### config.mk
export PLATFORM = ihp-sg13g2
export DESIGN_NAME = imem_fetch_flat
export DESIGN_NICKNAME = d
export VERILOG_FILES = /design/src/rtl/imem_fetch_pkg.sv /design/src/rtl/imem_fetch_if.sv /design/src/rtl/imem_ram.sv /design/src/rtl/imem_fetch.sv /design/src/flat_wrapper.sv
export SDC_FILE = /design/constraint.sdc
export NUM_CORES = 2
export LEC_CHECK = 0
export BUFFER_PORTS_ARGS = -buffer_cell sg13g2_buf_2
export CORE_AREA = 18 18 592 595
export DETAILED_ROUTE_END_ITERATION = 7
export DIE_AREA = 0 0 610 613
export GPL_ROUTABILITY_DRIVEN = 1
export PLACE_DENSITY = 0.78
export SLEW_MARGIN = 20
export SYNTH_ARGS = -nofsm -noshare
export SYNTH_HDL_FRONTEND = slang
export SYNTH_SLANG_ARGS = --single-unit
export TNS_END_PERCENT = 5
### constraint.sdc
create_clock -name clk -period 1.65 [get_ports clk]
set_input_delay 0.165 -clock clk [delete_from_list [all_inputs] [get_ports clk]]
set_output_delay 0.165 -clock clk [all_outputs]
set_load 0.01 [all_outputs]
### src/rtl/imem_fetch_pkg.sv
`default_nettype none
// ============================================================================
// Module      : imem_fetch_pkg
// Description : Shared CPU package for the instruction-memory fetch unit.
//               Holds the NOP instruction constant, the fetch-unit state
//               encoding and a byte-address to word-index helper.
// Revision    : 1.0 - initial release
// ============================================================================
package imem_fetch_pkg;

    // Instruction returned for faulting fetches and written by the clear pass.
    localparam logic [31:0] NOP = 32'h0000_0000;

    typedef enum logic [0:0] {
        ST_CLEAR = 1'b0,
        ST_READY = 1'b1
    } state_e;

    // Byte address to word index; callers keep the low log2(DEPTH) bits.
    function automatic logic [31:0] word_index(input logic [31:0] byte_addr);
        return byte_addr >> 2;
    endfunction

endpackage
`default_nettype wire

### src/rtl/imem_fetch_if.sv
`default_nettype none
// ============================================================================
// Module      : imem_fetch_if
// Description : Load/fetch bus between the CPU (and loader) and the
//               instruction memory.
//   master : drives ld_we/ld_addr/ld_data and fetch_req/fetch_addr,
//            receives ready/fetch_valid/fetch_inst/fetch_fault.
//   slave  : the instruction memory, opposite directions.
// Revision    : 1.0 - initial release
// ============================================================================
interface imem_fetch_if;

    logic        ready;
    logic        ld_we;
    logic [31:0] ld_addr;
    logic [31:0] ld_data;
    logic        fetch_req;
    logic [31:0] fetch_addr;
    logic        fetch_valid;
    logic [31:0] fetch_inst;
    logic        fetch_fault;

    modport master (
        input  ready,
        input  fetch_valid,
        input  fetch_inst,
        input  fetch_fault,
        output ld_we,
        output ld_addr,
        output ld_data,
        output fetch_req,
        output fetch_addr
    );

    modport slave (
        output ready,
        output fetch_valid,
        output fetch_inst,
        output fetch_fault,
        input  ld_we,
        input  ld_addr,
        input  ld_data,
        input  fetch_req,
        input  fetch_addr
    );

endinterface
`default_nettype wire

### src/rtl/imem_ram.sv
`default_nettype none
// ============================================================================
// Module      : imem_ram
// Description : DEPTH x 32 single-clock RAM, one synchronous write port and
//               one synchronous read-first read port. No reset on the array
//               or on the read register.
// Ports       : clk      - clock
//               we_i     - write enable
//               waddr_i  - write word index
//               wdata_i  - write data
//               re_i     - read enable (read register holds when low)
//               raddr_i  - read word index
//               rdata_o  - registered read data
// Revision    : 1.0 - initial release
// ============================================================================
module imem_ram #(
    parameter int DEPTH = 64,
    parameter int AW    = $clog2(DEPTH)
) (
    input  wire logic          clk,
    input  wire logic          we_i,
    input  wire logic [AW-1:0] waddr_i,
    input  wire logic [31:0]   wdata_i,
    input  wire logic          re_i,
    input  wire logic [AW-1:0] raddr_i,
    output logic [31:0]        rdata_o
);

    logic [31:0] mem_q [DEPTH];
    logic [31:0] rdata_q;

    // Both updates are non-blocking, so a same-cycle read of the written
    // word returns the old contents (read-first).
    always_ff @(posedge clk) begin
        if (we_i) begin
            mem_q[waddr_i] <= wdata_i;
        end
        if (re_i) begin
            rdata_q <= mem_q[raddr_i];
        end
    end

    assign rdata_o = rdata_q;

endmodule
`default_nettype wire

### src/rtl/imem_fetch.sv
`default_nettype none
// ============================================================================
// Module      : imem_fetch
// Description : Clocked instruction memory with registered fetch port,
//               program-load port, post-reset hardware clear and fetch
//               fault reporting (misaligned / out of range).
// Ports       : clk  - system clock, rising edge
//               rst  - asynchronous active-high reset
//               bus  - imem_fetch_if.slave:
//                      ready, ld_we/ld_addr/ld_data,
//                      fetch_req/fetch_addr,
//                      fetch_valid/fetch_inst/fetch_fault
// Revision    : 1.0 - initial release
// ============================================================================
module imem_fetch
    import imem_fetch_pkg::*;
#(
    parameter int          DEPTH    = 64,
    parameter logic [31:0] NOP_WORD = NOP
) (
    input  wire logic   clk,
    input  wire logic   rst,
    imem_fetch_if.slave bus
);

    localparam int            AW         = $clog2(DEPTH);
    localparam logic [AW-1:0] c_last_idx = AW'(DEPTH - 1);

    state_e        state_q;
    logic [AW-1:0] cnt_q;
    logic          ready_q;
    logic          valid_q;
    logic          fault_q;
    logic          nop_sel_q;   // fetch_inst shows NOP_WORD instead of RAM data

    logic          w_ram_we;
    logic [AW-1:0] w_ram_waddr;
    logic [31:0]   w_ram_wdata;
    logic          w_ram_re;
    logic [31:0]   w_ram_rdata;

    logic [AW-1:0] w_ld_idx;
    logic [AW-1:0] w_fetch_idx;
    logic          w_ld_in_range;
    logic          w_fetch_fault;
    logic          w_fetch_accept;

    assign w_ld_idx    = AW'(word_index(bus.ld_addr));
    assign w_fetch_idx = AW'(word_index(bus.fetch_addr));

    // Range checks use every upper address bit so large addresses never
    // alias onto a low word.
    assign w_ld_in_range  = (bus.ld_addr[31:AW+2] == '0);
    assign w_fetch_fault  = (bus.fetch_addr[1:0] != 2'b00) ||
                            (bus.fetch_addr[31:AW+2] != '0);
    assign w_fetch_accept = bus.fetch_req && ready_q;

    // Write-port mux: the clear pass owns the port until ready.
    always_comb begin
        w_ram_we    = 1'b0;
        w_ram_waddr = cnt_q;
        w_ram_wdata = NOP_WORD;
        if (state_q == ST_CLEAR) begin
            w_ram_we = 1'b1;
        end else if (bus.ld_we && w_ld_in_range) begin
            w_ram_we    = 1'b1;
            w_ram_waddr = w_ld_idx;
            w_ram_wdata = bus.ld_data;
        end
    end

    // Only good fetches update the read register; otherwise it holds,
    // which keeps fetch_inst stable on idle cycles.
    assign w_ram_re = w_fetch_accept && !w_fetch_fault;

    imem_ram #(
        .DEPTH (DEPTH),
        .AW    (AW)
    ) u_ram (
        .clk     (clk),
        .we_i    (w_ram_we),
        .waddr_i (w_ram_waddr),
        .wdata_i (w_ram_wdata),
        .re_i    (w_ram_re),
        .raddr_i (w_fetch_idx),
        .rdata_o (w_ram_rdata)
    );

    always_ff @(posedge clk or posedge rst) begin
        if (rst) begin
            state_q   <= ST_CLEAR;
            cnt_q     <= '0;
            ready_q   <= 1'b0;
            valid_q   <= 1'b0;
            fault_q   <= 1'b0;
            nop_sel_q <= 1'b1;
        end else begin
            valid_q <= 1'b0;
            fault_q <= 1'b0;
            case (state_q)
                ST_CLEAR: begin
                    cnt_q <= cnt_q + AW'(1);
                    if (cnt_q == c_last_idx) begin
                        state_q <= ST_READY;
                        ready_q <= 1'b1;
                    end
                end
                ST_READY: begin
                    if (w_fetch_accept) begin
                        valid_q   <= 1'b1;
                        fault_q   <= w_fetch_fault;
                        nop_sel_q <= w_fetch_fault;
                    end
                end
                default: begin
                    state_q <= ST_CLEAR;
                    cnt_q   <= '0;
                    ready_q <= 1'b0;
                end
            endcase
        end
    end

    // Selects between two registered sources; no input reaches the outputs.
    assign bus.ready       = ready_q;
    assign bus.fetch_valid = valid_q;
    assign bus.fetch_fault = fault_q;
    assign bus.fetch_inst  = nop_sel_q ? NOP_WORD : w_ram_rdata;

endmodule
`default_nettype wire

### src/flat_wrapper.sv
// flat-port wrapper written by rule: the top's interface ports become plain ports
module imem_fetch_flat import imem_fetch_pkg::*;
#(
    parameter int          DEPTH    = 64,
    parameter logic [31:0] NOP_WORD = NOP
)
  (clk, rst, bus_ready, bus_fetch_valid, bus_fetch_inst, bus_fetch_fault, bus_ld_we, bus_ld_addr, bus_ld_data, bus_fetch_req, bus_fetch_addr);
  imem_fetch_if bus_i ();
  input  wire logic clk;
  input  wire logic rst;
  output wire logic [$bits(bus_i.ready)-1:0] bus_ready;
  output wire logic [$bits(bus_i.fetch_valid)-1:0] bus_fetch_valid;
  output wire logic [$bits(bus_i.fetch_inst)-1:0] bus_fetch_inst;
  output wire logic [$bits(bus_i.fetch_fault)-1:0] bus_fetch_fault;
  input wire logic [$bits(bus_i.ld_we)-1:0] bus_ld_we;
  input wire logic [$bits(bus_i.ld_addr)-1:0] bus_ld_addr;
  input wire logic [$bits(bus_i.ld_data)-1:0] bus_ld_data;
  input wire logic [$bits(bus_i.fetch_req)-1:0] bus_fetch_req;
  input wire logic [$bits(bus_i.fetch_addr)-1:0] bus_fetch_addr;
  assign bus_ready = bus_i.ready;
  assign bus_fetch_valid = bus_i.fetch_valid;
  assign bus_fetch_inst = bus_i.fetch_inst;
  assign bus_fetch_fault = bus_i.fetch_fault;
  assign bus_i.ld_we = bus_ld_we;
  assign bus_i.ld_addr = bus_ld_addr;
  assign bus_i.ld_data = bus_ld_data;
  assign bus_i.fetch_req = bus_fetch_req;
  assign bus_i.fetch_addr = bus_fetch_addr;
  imem_fetch #(.DEPTH(DEPTH), .NOP_WORD(NOP_WORD)) u_core (.clk(clk), .rst(rst), .bus(bus_i));
endmodule
==> results by group <==
Finish
  • Post-route cell area: 235000 µm²
  • # fillers: 12310
  • Final #Nets: 11199
  • Ratio of cells with drive above 1 in the final layout: 17.69%
  • Area grow syn2layout: 27.88%
  • Final Non-Filler Cells: around 11000
  • Area of the multi-input gates: 66660 µm²
  • Register area: between 100000 and 150000 µm²

Clock network
  • CTS Root Cell: buf_16
  • CTS tree: done
  • TritonCTS buffer count: about 340
  • Skew-Pair Late Insertion Delay: 0.48 ns
  • Clock Sinks: 2091
  • Clock-pin slew on the worst setup and hold paths: about 0.03 ns
  • Clock Path Buffers: 4
  • H-tree depth: 6

Global route
  • Pin count of the biggest net entering global routing: 17
  • GR Overflow Total: 0
  • Tot GR Track Use: about 16%
  • Global-route wire length before repair: 659500 µm
  • Antenna violations before repair: 5
  • Number of global-route vias before repair: 73164

Power and ir drop
  • Total Power: 0.1207 W
  • Static leakage: 8210 nW
  • Power Density: approximately 500 nW/µm²
  • Maximum vdd drop: approximately 14 mV

Placed design
  • Placed Cells: around 11000
  • Port Buffers: 132
  • Dpl ws: -0.6642 ns
  • Gpl congestion: 0.5378
  • Post-DP HPWL: 352400 µm
  • Placed cell areas: roughly 210000 µm²

Floorplanning
  • Core Region: ~330000 µm²
  • Tapcell Cnt: 0
  • Ports: between 100 and 150
  • Row Count: 152
  • Die W: 610 µm
  • Die height: 613 µm
  • Die ar.: 373900 µm²
  • Starting density of the core: 55.76%

Synthesis
  • Post-synthesis mux area share: a little under a quarter
  • Post-synthesis simple-gate area fraction: 6.740%
  • Xor-xnor portion of the synthesized cell area: less than 1%
  • Post-synth top area share: 55.74%
  • Sequential fraction of the synthesis area: 55.74%
  • Synth area leader: dfrbpq_1
  • YS warnings: 1
  • Cell Area, Synth: 183800 µm²
  • Most common cell in the netlist: dfrbpq_1
  • Area contributors post-synth: dfrbpq_1 56%, mux2_1 14%, mux4_1 9.5%
  • Gate Count Post-Synth: 7598
  • Yosys cell types: 38
  • Top FF cell, synth: dfrbpq_1
  • Top cells by count, synth: 2091 x dfrbpq_1, 1407 x mux2_1, 943 x nand2_1, 910 x o21ai_1, 457 x mux4_1
  • Post-synthesis compound-gate area fraction: between 5 and 6%
  • Largest family of logic cells by synthesized area: multiplexers
  • Post-Syn Area per Cell: 24.19 µm²
  • Yosys reg bits: 2091

Timing
  • Final setup vio count: between 2000 and 2500
  • Setup TNS: -226.08 ns
  • Slew headroom: 81.74%
  • Crit path time final: 1.937 ns
  • Worst slew pin tran: 0.4577 ns
  • Final worst slack: -0.2867 ns
  • Max Fclk: just over 500 MHz
  • Final Skew: roughly 0.036 ns
  • Max-slew violations: 0
  • Final Cycle Share: 117.4%
  • RSZ-0062 raised after global routing: true
  • Final Hold Vio Count: 0
  • Max-fanout violation count: 2

Drt
  • DRT Pass-1 Iters: 5
  • Metal2 Wirelength: approximately 230000 µm
  • Drc violations: 0
  • Vias per std cell: 6.658
  • Metal3 WL: 202000 µm
  • Drt wl/cell: 42.80 µm
  • Post-DRT Antenna Nets: 0
  • Post-Route WL: 475800 µm
  • Total number of vias: about 74000
  • WL Metal4: ~40000 µm
  • Iter 0 DRT Violations: 6256

Job
  • Max_cap viols: 0

Critical path
  • Worst R2R Start: u_core.state_q
  • Worst EP required: between 2 and 2.5 ns
  • Worst-path maximum fanout: 8
  • Worst setup EP type: register
  • Worst EP arrival: 2.30 ns
  • Critical path type: register to register
  • Critical path startpoint category: register
  • Worst setup path start: u_core.state_q

Status
  • Status: finished, violations left
  • Violated checks: max-fanout violations, negative setup slack

Min path
  • Hold_sp: bus_ld_data[1]
  • Hold WC Path Type: input pin to register
[worst max-delay path: stages (launching register included)]
cell,delay (ns)
dfrbpq_2,0.19
nor2b_2,0.11
nand4_1,0.13
buf_4,0.16
nor3_2,0.18
buf_8,0.13
buf_16,0.07
mux2_1,0.17
o21ai_1,0.17
buf_8,0.19
buf_16,0.11
buf_1,0.08
mux2_1,0.15
[layer usage]
metal	part of all wire (%)	GRT usage, %	vias up
Metal1	-	-	34214
Metal2	49	37.32	35827
Metal3	42	24.45	3864
Metal4	8.5	2.025	107
Metal5	0.32	0.05304	-
[logic make-up after synthesis]
kind of cell	count (synthesis)
xor gates and xnor gates	6
and+or+nand+nor	1546
DFF	2091
other	1
AOI/OAI and AO/OA	1162
muxes	1864
buffers and inverters	928
[cell type report]
cell class                      instances  area share, %
Inverter                               21        0.04941
Clock buffer                          362          6.987
Timing Repair Buffer                 1984          14.58
Antenna cell                            1       0.002316
Multi-Input combinational cell       4578          28.37
Tie cell                             2080          6.423
Sequential cell                      2091          43.59
[power breakdown]
group	internal (W)	switching, W
sequential	0.0686	0.000000000345
clock	0.0319	0.0162
combinational	0.00195	0.00197
[what timing repair did]
item,CTS,global route
setup buffers,41,52
endpoints found under the setup margin,2047,2059
hold buffers,25,5
pin swaps,41,40
resized for setup,246,157
endpoints found under the hold margin,147,22
[placed cells by master, fill, tap and decap left out, types with 23 or more instances in the layout]
cell type      netlist  layout
nor2_1             166     158
o21ai_1            910     910
buf_2              206     443
nor4_1              31      28
a21oi_1             68      57
buf_8              245     538
a21oi_2             12      23
dlygate4sd3_1        0      30
buf_1               91     435
nand2_1            943     934
tiehi                1    2080
nand2b_1            98      98
nor2b_1             40      40
dfrbpq_1          2091    2090
and2_1              97      81
nand3_1             55      55
a22oi_1            139     139
mux4_1             457     457
mux2_1            1407    1407
buf_4              327     340
buf_16              38     560
nand4_1             27      27
a221oi_1            26      26
[registers in the layout (all words and copies together), names as in the netlist]
register and count:
u_core.cnt_q 6, u_core.u_ram.rdata_o 32, u_core.nop_sel_q 1, u_core.u_ram.mem_q 2048
u_core.bus.fetch_valid 1, u_core.bus.fetch_fault 1, u_core.bus.ready 1, u_core.state_q 1
[through the flow]
| step | hold slack (ns) | utilization [%] |
|---|---|---|
| final | 0.1447 | 71.31 |
| after global routing | 0.02938 | 71.31 |
| after CTS | 0.004932 | 70.70 |
| after detailed placement | 0.2749 | 64.81 |
| after global placement | 0.2703 | 64.81 |
| after floorplan | 0.2603 | - |
[final timing paths]
path	end	slack, ns	depth (start not counted)
max in group asynchronous	u_core.cnt_q[1]	0.87	4
max	u_core.u_ram.mem_q[63][26]	-0.29	12
min reg2reg	u_core.u_ram.mem_q[6][25]	0.28	2
min	u_core.u_ram.mem_q[25][1]	0.14	4
min in group asynchronous	u_core.bus.fetch_fault	0.38	3
max reg2reg	u_core.u_ram.mem_q[63][26]	-0.29	12
No activity file was read; power rests on OpenSTA's default activity.
